--- src/rtl/rgb_fade_seq.sv ---
// Command-driven RGB fader. It takes a target colour over valid/ready and ramps each
// 8-bit channel one LSB per step tick toward the target. Instant and equal-colour commands skip the ramp.
module rgb_fade_seq #(
  parameter int unsigned TICK_DIV = 27000,
  parameter int unsigned TICK_W   = 16
) (
  input  logic        clk,
  input  logic        rst,
  input  logic        cmd_valid,
  output logic        cmd_ready,
  input  logic [23:0] cmd_rgb,
  input  logic        cmd_blink,
  input  logic        cmd_instant,
  output logic [23:0] rgb,
  output logic        blink_en,
  output logic        busy,
  output logic        done
);

  typedef enum logic {IDLE, FADE} state_t;

  localparam logic [TICK_W-1:0] LAST = TICK_W'(TICK_DIV - 1);

  state_t             state, state_d;
  logic [TICK_W-1:0]  presc, presc_d;
  logic [23:0]        target, target_d;
  logic [23:0]        rgb_d, stepped;
  logic               blink_d, done_d, busy_d, tick;

  function automatic logic [7:0] step(input logic [7:0] cur, input logic [7:0] tgt);
    if (cur < tgt)      return cur + 8'd1;
    else if (cur > tgt) return cur - 8'd1;
    else                return cur;
  endfunction

  assign cmd_ready = (state == IDLE) & ~rst;
  assign tick      = (presc == LAST);
  assign stepped   = {step(rgb[23:16], target[23:16]),
                      step(rgb[15:8],  target[15:8]),
                      step(rgb[7:0],   target[7:0])};

  always_comb begin
    state_d  = state;
    presc_d  = presc;
    target_d = target;
    rgb_d    = rgb;
    blink_d  = blink_en;
    done_d   = 1'b0;
    case (state)
      IDLE: begin
        if (cmd_valid && cmd_ready) begin
          target_d = cmd_rgb;
          blink_d  = cmd_blink;
          if (cmd_instant || (cmd_rgb == rgb)) begin
            rgb_d  = cmd_rgb;
            done_d = 1'b1;
          end else begin
            state_d = FADE;
            presc_d = '0;
          end
        end
      end
      FADE: begin
        if (tick) begin
          presc_d = '0;
          rgb_d   = stepped;
          // stepping never overshoots, so equality after the step ends the fade
          if (stepped == target) begin
            state_d = IDLE;
            done_d  = 1'b1;
          end
        end else begin
          presc_d = presc + TICK_W'(1);
        end
      end
      default: state_d = IDLE;
    endcase
    busy_d = (state_d == FADE);
  end

  always_ff @(posedge clk) begin
    if (rst) begin
      state    <= IDLE;
      presc    <= '0;
      target   <= '0;
      rgb      <= '0;
      blink_en <= 1'b0;
      busy     <= 1'b0;
      done     <= 1'b0;
    end else begin
      state    <= state_d;
      presc    <= presc_d;
      target   <= target_d;
      rgb      <= rgb_d;
      blink_en <= blink_d;
      busy     <= busy_d;
      done     <= done_d;
    end
  end

endmodule

--- config.mk ---
export PLATFORM = asap7
export DESIGN_NAME = rgb_fade_seq
export DESIGN_NICKNAME = d
export VERILOG_FILES = /design/src/rtl/rgb_fade_seq.sv
export SDC_FILE = /design/constraint.sdc
export NUM_CORES = 1
export LEC_CHECK = 0
export BUFFER_PORTS_ARGS = -buffer_cell BUFx4_ASAP7_75t_R
export CAP_MARGIN = 10
export CORE_MARGIN = 1
export CORE_UTILIZATION = 30
export CORNER = TC
export DETAILED_ROUTE_END_ITERATION = 8
export SETUP_SLACK_MARGIN = 15.0
export SKIP_CTS_REPAIR_TIMING = 1
export SLEW_MARGIN = 10
export SYNTH_ARGS = -nofsm -noshare
export SYNTH_HDL_FRONTEND = slang
export SYNTH_SLANG_ARGS = --single-unit
--- constraint.sdc ---
# times in ps, capacitances in fF
create_clock -name clk -period 692 [get_ports clk]
set_input_delay 207.6 -clock clk [delete_from_list [all_inputs] [get_ports clk]]
set_output_delay 207.6 -clock clk [all_outputs]
set_load 5 [all_outputs]
== Word-level counts from Yosys, hierarchy flattened ==
Index checks and enable logic that the tools add are counted.

* Bits in registers: 67

* Add/sub/neg operators: 7
* Magnitude comparators: 6
* Eq/ne operators: 7
* Multiplexer cells: 24
* Bitwise logic cells: 3
* Reductions and logical operators: 5

{| class="wikitable"
|+ Operators with widths
! cell !! count
|-
| 2-to-1 mux 24 bit || 3
|-
| == test 24 bit || 2
|-
| 2-to-1 mux 16 bit || 3
|-
| 2-to-1 mux 8 bit || 6
|-
| case mux 24 bit (2 select lines) || 1
|-
| case mux 16 bit (2 select lines) || 1
|-
| adder 8 x 1 -> 8 bit, second input constant || 3
|-
| > comparator 8 bit || 3
|-
| less-than comparator 8 bit || 3
|-
| subtractor 8 x 1 -> 8 bit, second input constant || 3
|-
| adder 16 x 1 -> 16 bit, second input constant || 1
|-
| == test 16 x 15 -> 1 bit, second input constant || 1
|-
| 2-to-1 mux 1 bit || 8
|-
| != test 2 x 1 -> 1 bit, second input constant || 3
|-
| case mux 1 bit (2 select lines) || 2
|-
| AND reduction 2 bit || 2
|-
| AND reduction 3 bit || 1
|-
| != test 2 bit, second input constant || 1
|-
| NOT 1 bit || 2
|-
| AND 1 bit || 1
|-
| logical AND 1 bit || 1
|-
| logical OR 1 bit || 1
|}

== Depth between registers and ports, before layout ==
Gate-level depths: netlist of the first run.

* Depth in word-level cells: 7
* Gate-level depth with buffers: 12
* Gate-level depth less buffers: 10

== Worst setup path before layout of the first run ==
Ideal clock, no wire load.

* Path kind: input-to-reg
* Start point: input port cmd_rgb[9]
* End point: register rgb[3]
* Setup time: 17.9 ps
* Arrival time: 507.0 ps
* Path slack: 167.1 ps
* Stages on the path: 10
* Path buffers: 3
* Cells stage by stage: XOR2x2 > AND5x1 > AND4x1 > AO21x1 > AO32x1 > BUFx2 > BUFx3 > BUFx4f > OA211x2 > OA21x2

* Word-level cells in the longest chain between the ends: 4

{| class="wikitable"
|+ RTL lines
! item !! line !! source
|-
| from (decl) || 11 || <nowiki>input logic [23:0] cmd_rgb,</nowiki>
|-
| == test 24 bit || 54 || <nowiki>if (cmd_instant || (cmd_rgb == rgb)) begin</nowiki>
|-
| logical OR 1 bit || 54 ||
|-
| != test 2 x 1 -> 1 bit (no line) || n/a ||
|-
| AND reduction 3 bit (no line) || n/a ||
|-
| to (signal assigned) || 94 || <nowiki>rgb <= rgb_d;</nowiki>
|-
| to (decl) || 14 || <nowiki>output logic [23:0] rgb,</nowiki>
|}

No other way between the ends.
A chain may end at the register's enable or synchronous reset.

== Final worst setup path of the first run ==
* Start point: input port rst
* End point: output port cmd_ready

* Word-level cells in the longest chain between the ends: 2

{| class="wikitable"
|+ RTL lines
! item !! line !! source
|-
| from (decl) || 8 || <nowiki>input logic rst,</nowiki>
|-
| NOT 1 bit || 36 || <nowiki>assign cmd_ready = (state == IDLE) & ~rst;</nowiki>
|-
| AND 1 bit || 36 ||
|-
| to (decl) || 10 || <nowiki>output logic cmd_ready,</nowiki>
|}

No other way between the ends.

==> results.yml, run 1 <==
outcome:
  outcome: "finished clean"
power_and_ir_drop:
  ir_drop_mv: 1.006
  powerDensity_mw_per_mm2: 4060
  leakage_nw: 79.72
timing:
  relSlewSlack_pct: 32.73
  tightest_slew_ps: 215.3
  hold_ws_ps: 71.01
  timing.fmax_mhz: 1835
  timing.final.hold_violations: 0
  min_period_ps: 545.1
  rsz0062_at_grt: "no"
  finClkSkew_ps: 4.563
  layout_worst_path_cycle_share_pct: 78.77
  layout_setup_ws_ps: 146.9
  setup_tns_ps: 0
  setup_violations: 0
  final-max-slew-violation-count: 0
floorplanning:
  fp-row-count: 60
  initial_core_util_pct: 30.45
  pin_count: 57
  core_area_um2: 265.1
  dieHeight_um: 18.40
  die_w_um: 18.40
  die_area_um2: 338.6
finish:
  mostFrequentLayoutCell: "DFFHQNx1"
  drive_gt1_share_pct: 39.31
  mostFrequentLayoutCells: "DFFHQNx1 (67), BUFx4 (65), OR3x1 (48), INVx1 (46), OA21x2 (44)"
  diodes: 0
  synthToLayoutAreaGrowth_pct: 9.341
  postLayoutCoreUtil_pct: 33.29
  fill_cells: 1291
  finalNetCount: 716
  final_cells: 812
global_route:
  grt_pass1_vias: 5492
  grt_max_degree: 54
  overflow: 0
  grt_pass1_wl_um: 2904
  grt_usage_pct: 6.728
setup_path:
  worst_setup_path_end_kind: "output pin"
  worstSetupPathType: "in2out"
  crit_required_ps: 484
  worstPathMaxFanout: 16
  crit_arrival_ps: 337
  reg2regPathDepth: 10
  startpoint_type: "input pin"
detailed_routing:
  dr.first_iter.drc_count: 115
  vias: 6060
  antenna_left: 0
  route.detailed.drc: 0
  via_per_inst: 7.463
  firstDrtPassIters: 4
  wl_per_cell_um: 2.341
  totalWireLength_um: 1901
worst_hold_path:
  min_path_type: "reg2reg"
  hold_depth: 2
yosys:
  yosys.area_share.adder_pct: 0.1626
  synth.distinct_cells: 42
  yosys.area_share.xor_xnor_pct: 11.60
  synth_flop_cell: "DFFHQNx1"
  async_reset_ff_share_pct: 0
  synth.avg_cell_area_um2: 0.1221
  synth_comb_area_leader: "simple AND/OR/NAND/NOR gates"
  syn_area_um2: 80.70
  synth_warnings: 1
  syn_inst: 661
  synth_seq_cells: 67
  synth_simple_gate_area_share_pct: 27.50
  syn_nets: 690
  ys_seq_area_share_pct: 24.21
  synth-compound-area-share_pct: 27.46
placed_design:
  hpwl_um: 1411
  portBuffers: 56
  place_inst: 796
  dp_worst_setup_slack_ps: 104.0
  gp_congestion: 0.5783
clock_tree:
  path_clk_slew_ps: 23
  root_buffer: "BUFx4"
  cts.sink_count: 67
  htree_num_levels: 3
  cts_tree: "built"
  cts_made_buffers: 9
  clock_latency_ps: 65
  cts.path.max_buffers: 2
job:
  maxCapViolCount: 0
## routing by layer
metal	wire, um	share of wire, %	vias to the layer above	GRT usage [%]
M3	915	48	312	13.21
M6	0	0	0	0
M2	805	42	3336	16.32
M5	47	2.5	0	1.750
M1	-	-	2367	-
M7	0	0	-	0
M4	132	6.9	45	1.511
## where the power goes
part / internal, mW / switching (mW) / total, mW / leakage [nW]
Combinational: 0.0644 / 0.0637 / 0.128 / 62.1
Clock: 0.0537 / 0.0441 / 0.0978 / 2.69
Sequential: 0.122 / 0.0105 / 0.132 / 14.9
Total: 0.240 / 0.118 / 0.358 / 79.7
## path summary, 6_finish.rpt
| check | start | end | slack [ps] |
|---|---|---|---|
| min reg2reg | target[20]$_SDFFE_PP0P_ | target[20]$_SDFFE_PP0P_ | 71 |
| max | rst | cmd_ready | 147 |
| max reg2reg | rgb[6]$_SDFFE_PP0P_ | done$_SDFF_PP0_ | 195 |
| min | target[20]$_SDFFE_PP0P_ | target[20]$_SDFFE_PP0P_ | 71 |
## synth_stat cells (10+ instances only)
cell      number  share of area [%]
AO21x1        29                3.1
XNOR2x2       23                4.6
INVx2         14                1.0
AND4x1        18                2.3
INVx1         47                2.5
OR2x2         23                2.5
AND5x1        10                1.4
BUFx2         25                2.3
OR3x1         48                5.2
XOR2x2        31                6.2
NAND2x1       38                4.1
OA21x2        44                5.6
AO22x1        12                2.0
BUFx3         13                1.4
AND3x1        19                2.1
OA222x2       11                2.4
AOI21x1       22                3.2
AND2x2        26                2.8
NOR2x1        38                4.1
OAI21x1       31                4.5
DFFHQNx1      67                 24
## stage by stage
stage,power (mW),cell area (um^2)
floorplan,0.2475,80.70
global route,0.3702,88.24
global placement,0.2652,86.18
CTS,0.3603,88.24
finish,0.3583,88.24
detailed placement,0.2650,86.18
## cells by family (layout without fill, tap and decap cells)
group | count (synthesis) | in the layout
xor+xnor | 58 | 58
buf+inv | 110 | 141
simple gates | 239 | 239
flops | 67 | 67
fa+ha+maj | 1 | 1
compound gates | 186 | 186
## critical path, stage by stage
cell and delay (ps):
BUFx4 23, INVx1 9, BUFx3 31, AND2x2 32, BUFx4 30
## layout make-up
class                           count  area [um^2]  area share, %
Timing Repair Buffer               64        6.415          7.270
Tap cell                          120        3.499          3.966
Inverter                           61        2.887          3.272
Multi-Input combinational cell    484        53.84          61.02
Sequential cell                    67        19.54          22.14
Clock inverter                      2       0.1458         0.1652
Clock buffer                       14        1.910          2.165
## registers in the layout (all words and copies together) (netlist names)
signal and cells:
rgb 24, target 24, presc 16, blink_en 1, done 1, state 1
Power figures use the tool's default switching activity.
==> inputs of run 2 (changes only) <==
clock period = 565 ps   (was 692 ps; I/O delays follow)
==> run 2 against run 1 <==
Register-to-register slack lost 120 ps. Global-route usage barely moved. Die area did not move. Clock-buffer cell count up 1. Non-clock buffer count rose by 3. Sequential share of layout area is 0.11 points lower. Power increased by 25%. Wire length up 0.26%. Critical endpoint is now done$_SDFF_PP0_. Largest power group unchanged.
==> results.yml, run 2 (same netlist as run 1, synthesis figures left out) <==
outcome:
  outcome: "finished clean"
clock_tree:
  htree_num_levels: 3
  clock_latency_ps: 65
  root_buffer: "BUFx4"
  path_clk_slew_ps: 24
  cts_made_buffers: 9
  cts_tree: "built"
  cts.sink_count: 67
  cts.path.max_buffers: 2
finish:
  mostFrequentLayoutCell: "DFFHQNx1"
  multi_input_area_um2: 53.84
  regArea_um2: 19.54
  final_cells: 815
  synthToLayoutAreaGrowth_pct: 9.883
  drive_gt1_share_pct: 39.57
  diodes: 0
  fill_cells: 1289
  mostFrequentLayoutCells: "DFFHQNx1 (67), BUFx4 (65), OR3x1 (48), INVx1 (46), OA21x2 (44)"
  largest_registers: "rgb x24, target x24, presc x16"
  finalNetCount: 719
  postLayoutCoreUtil_pct: 33.45
detailed_routing:
  dr.first_iter.drc_count: 148
  firstDrtPassIters: 4
  route.detailed.drc: 0
  wl_m2_um: 814
  wl_m3_um: 910
  antenna_left: 0
  route.m4.wl_um: 131
  via_per_inst: 7.508
  totalWireLength_um: 1906
  wl_per_cell_um: 2.339
  vias: 6119
global_route:
  grt_pass1_wl_um: 2896
  grt_pass1_vias: 5375
  grt_max_degree: 54
  overflow: 0
  grt_usage_pct: 6.711
worst_hold_path:
  min_path_type: "reg2reg"
setup_path:
  critPathBufInv: 1
  cp_top_family: "compound AO/OA/AOI/OAI gates"
  crit_required_ps: 617
  startpoint_type: "flop"
  worstSetupPathType: "reg2reg"
  worst_setup_path_end_kind: "flop"
  worstPathMaxFanout: 11
  crit_top_cell: "AO32x1"
  critical-path-slowest-cell: "DFFHQNx1"
  path_cells: "INVx2 > AO22x1 > AO32x1 > AO21x1 > AO32x1 > XOR2x2 > AND2x2 > AND5x1 > AND4x1 > AO32x2"
  slowest_delay_ps: 92
  crit_arrival_ps: 538
power_and_ir_drop:
  internal_power_uw: 302.1
  comb_power_share_pct: 35.3
  clockPowerShare_pct: 28.5
  ir_drop_mv: 1.303
  leakage_nw: 80.57
  switching_share_pct: 32.46
  switching_power_uw: 145.3
  total_power_uw: 447.5
  seqPwrFrac_pct: 36.1
  powerDensity_mw_per_mm2: 5046
timing:
  layout_worst_path_cycle_share_pct: 86.01
  rsz0062_at_grt: "no"
  timing.fmax_mhz: 2058
  setup_tns_ps: 0
  finClkSkew_ps: 4.813
  setup_violations: 0
  hold_ws_ps: 68.61
  tightest_slew_ps: 218.8
  final-max-slew-violation-count: 0
  relSlewSlack_pct: 31.61
  timing.final.hold_violations: 0
  min_period_ps: 485.9
placed_design:
  gp_congestion: 0.5684
  place_inst: 799
  hpwl_um: 1419
  portBuffers: 56
floorplanning:
  core_area_um2: 265.1
  initial_core_util_pct: 30.45
  fp-row-count: 60
  die_w_um: 18.40
  die_area_um2: 338.6
  dieHeight_um: 18.40
  pin_count: 57
job:
  maxCapViolCount: 0
==> run 2: changes by cell type in the layout (fill, tap and decap cells not counted), sizes merged <==
cell | previous run | this run
BUF | 78 | 82
INV | 63 | 62
==> run 2: area by class of cell <==
type	instances	share of cell area, %
multi-input combinational	484	60.72
sequential	67	22.03
timing repair buffer	67	7.530
tap	120	3.946
inverter	61	3.256
clock buffer	15	2.433
clock inverter	1	0.08221
==> run 2: per-stage QoR <==
stage | area (um^2) | worst slack [ps]
detailed placement | 86.44 | 51.42
finish | 88.68 | 79.05
CTS | 88.68 | 81.20
floorplan | 80.70 | 78.25
global route | 88.68 | 65.38
global placement | 86.44 | 52.74
==> run 2: worst paths after layout <==
check / cells after the start / to / startpoint / slack (ps)
max: 10 / done$_SDFF_PP0_ / rgb[2]$_SDFFE_PP0P_ / 79
min: 2 / presc[15]$_SDFFE_PP0P_ / presc[15]$_SDFFE_PP0P_ / 69
max reg2reg: 10 / done$_SDFF_PP0_ / rgb[2]$_SDFFE_PP0P_ / 79
min reg2reg: 2 / presc[15]$_SDFFE_PP0P_ / presc[15]$_SDFFE_PP0P_ / 69
==> run 2: power groups by stage <==
stage,sequential (mW),combinational [mW],clock (mW)
finish,0.162,0.158,0.128
global route,0.162,0.165,0.134
CTS,0.162,0.158,0.129
detailed placement,0.167,0.157,0
global placement,0.167,0.158,0
floorplan,0.161,0.142,0
==> run 2: worst register-to-register path: stages (launching register included) <==
cell	delay, ps
DFFHQNx1	92
INVx2	35
AO22x1	33
AO32x1	39
AO21x1	50
AO32x1	51
XOR2x2	40
AND2x2	19
AND5x1	41
AND4x1	40
AO32x2	35
==> run 2: layer usage <==
metal,GRT usage [%],up-vias,part of all wire (%)
M7,0,-,0
M4,1.580,51,6.9
M5,1.833,2,2.5
M6,0,0,0
M1,-,2372,-
M3,13.11,301,48
M2,16.22,3393,43
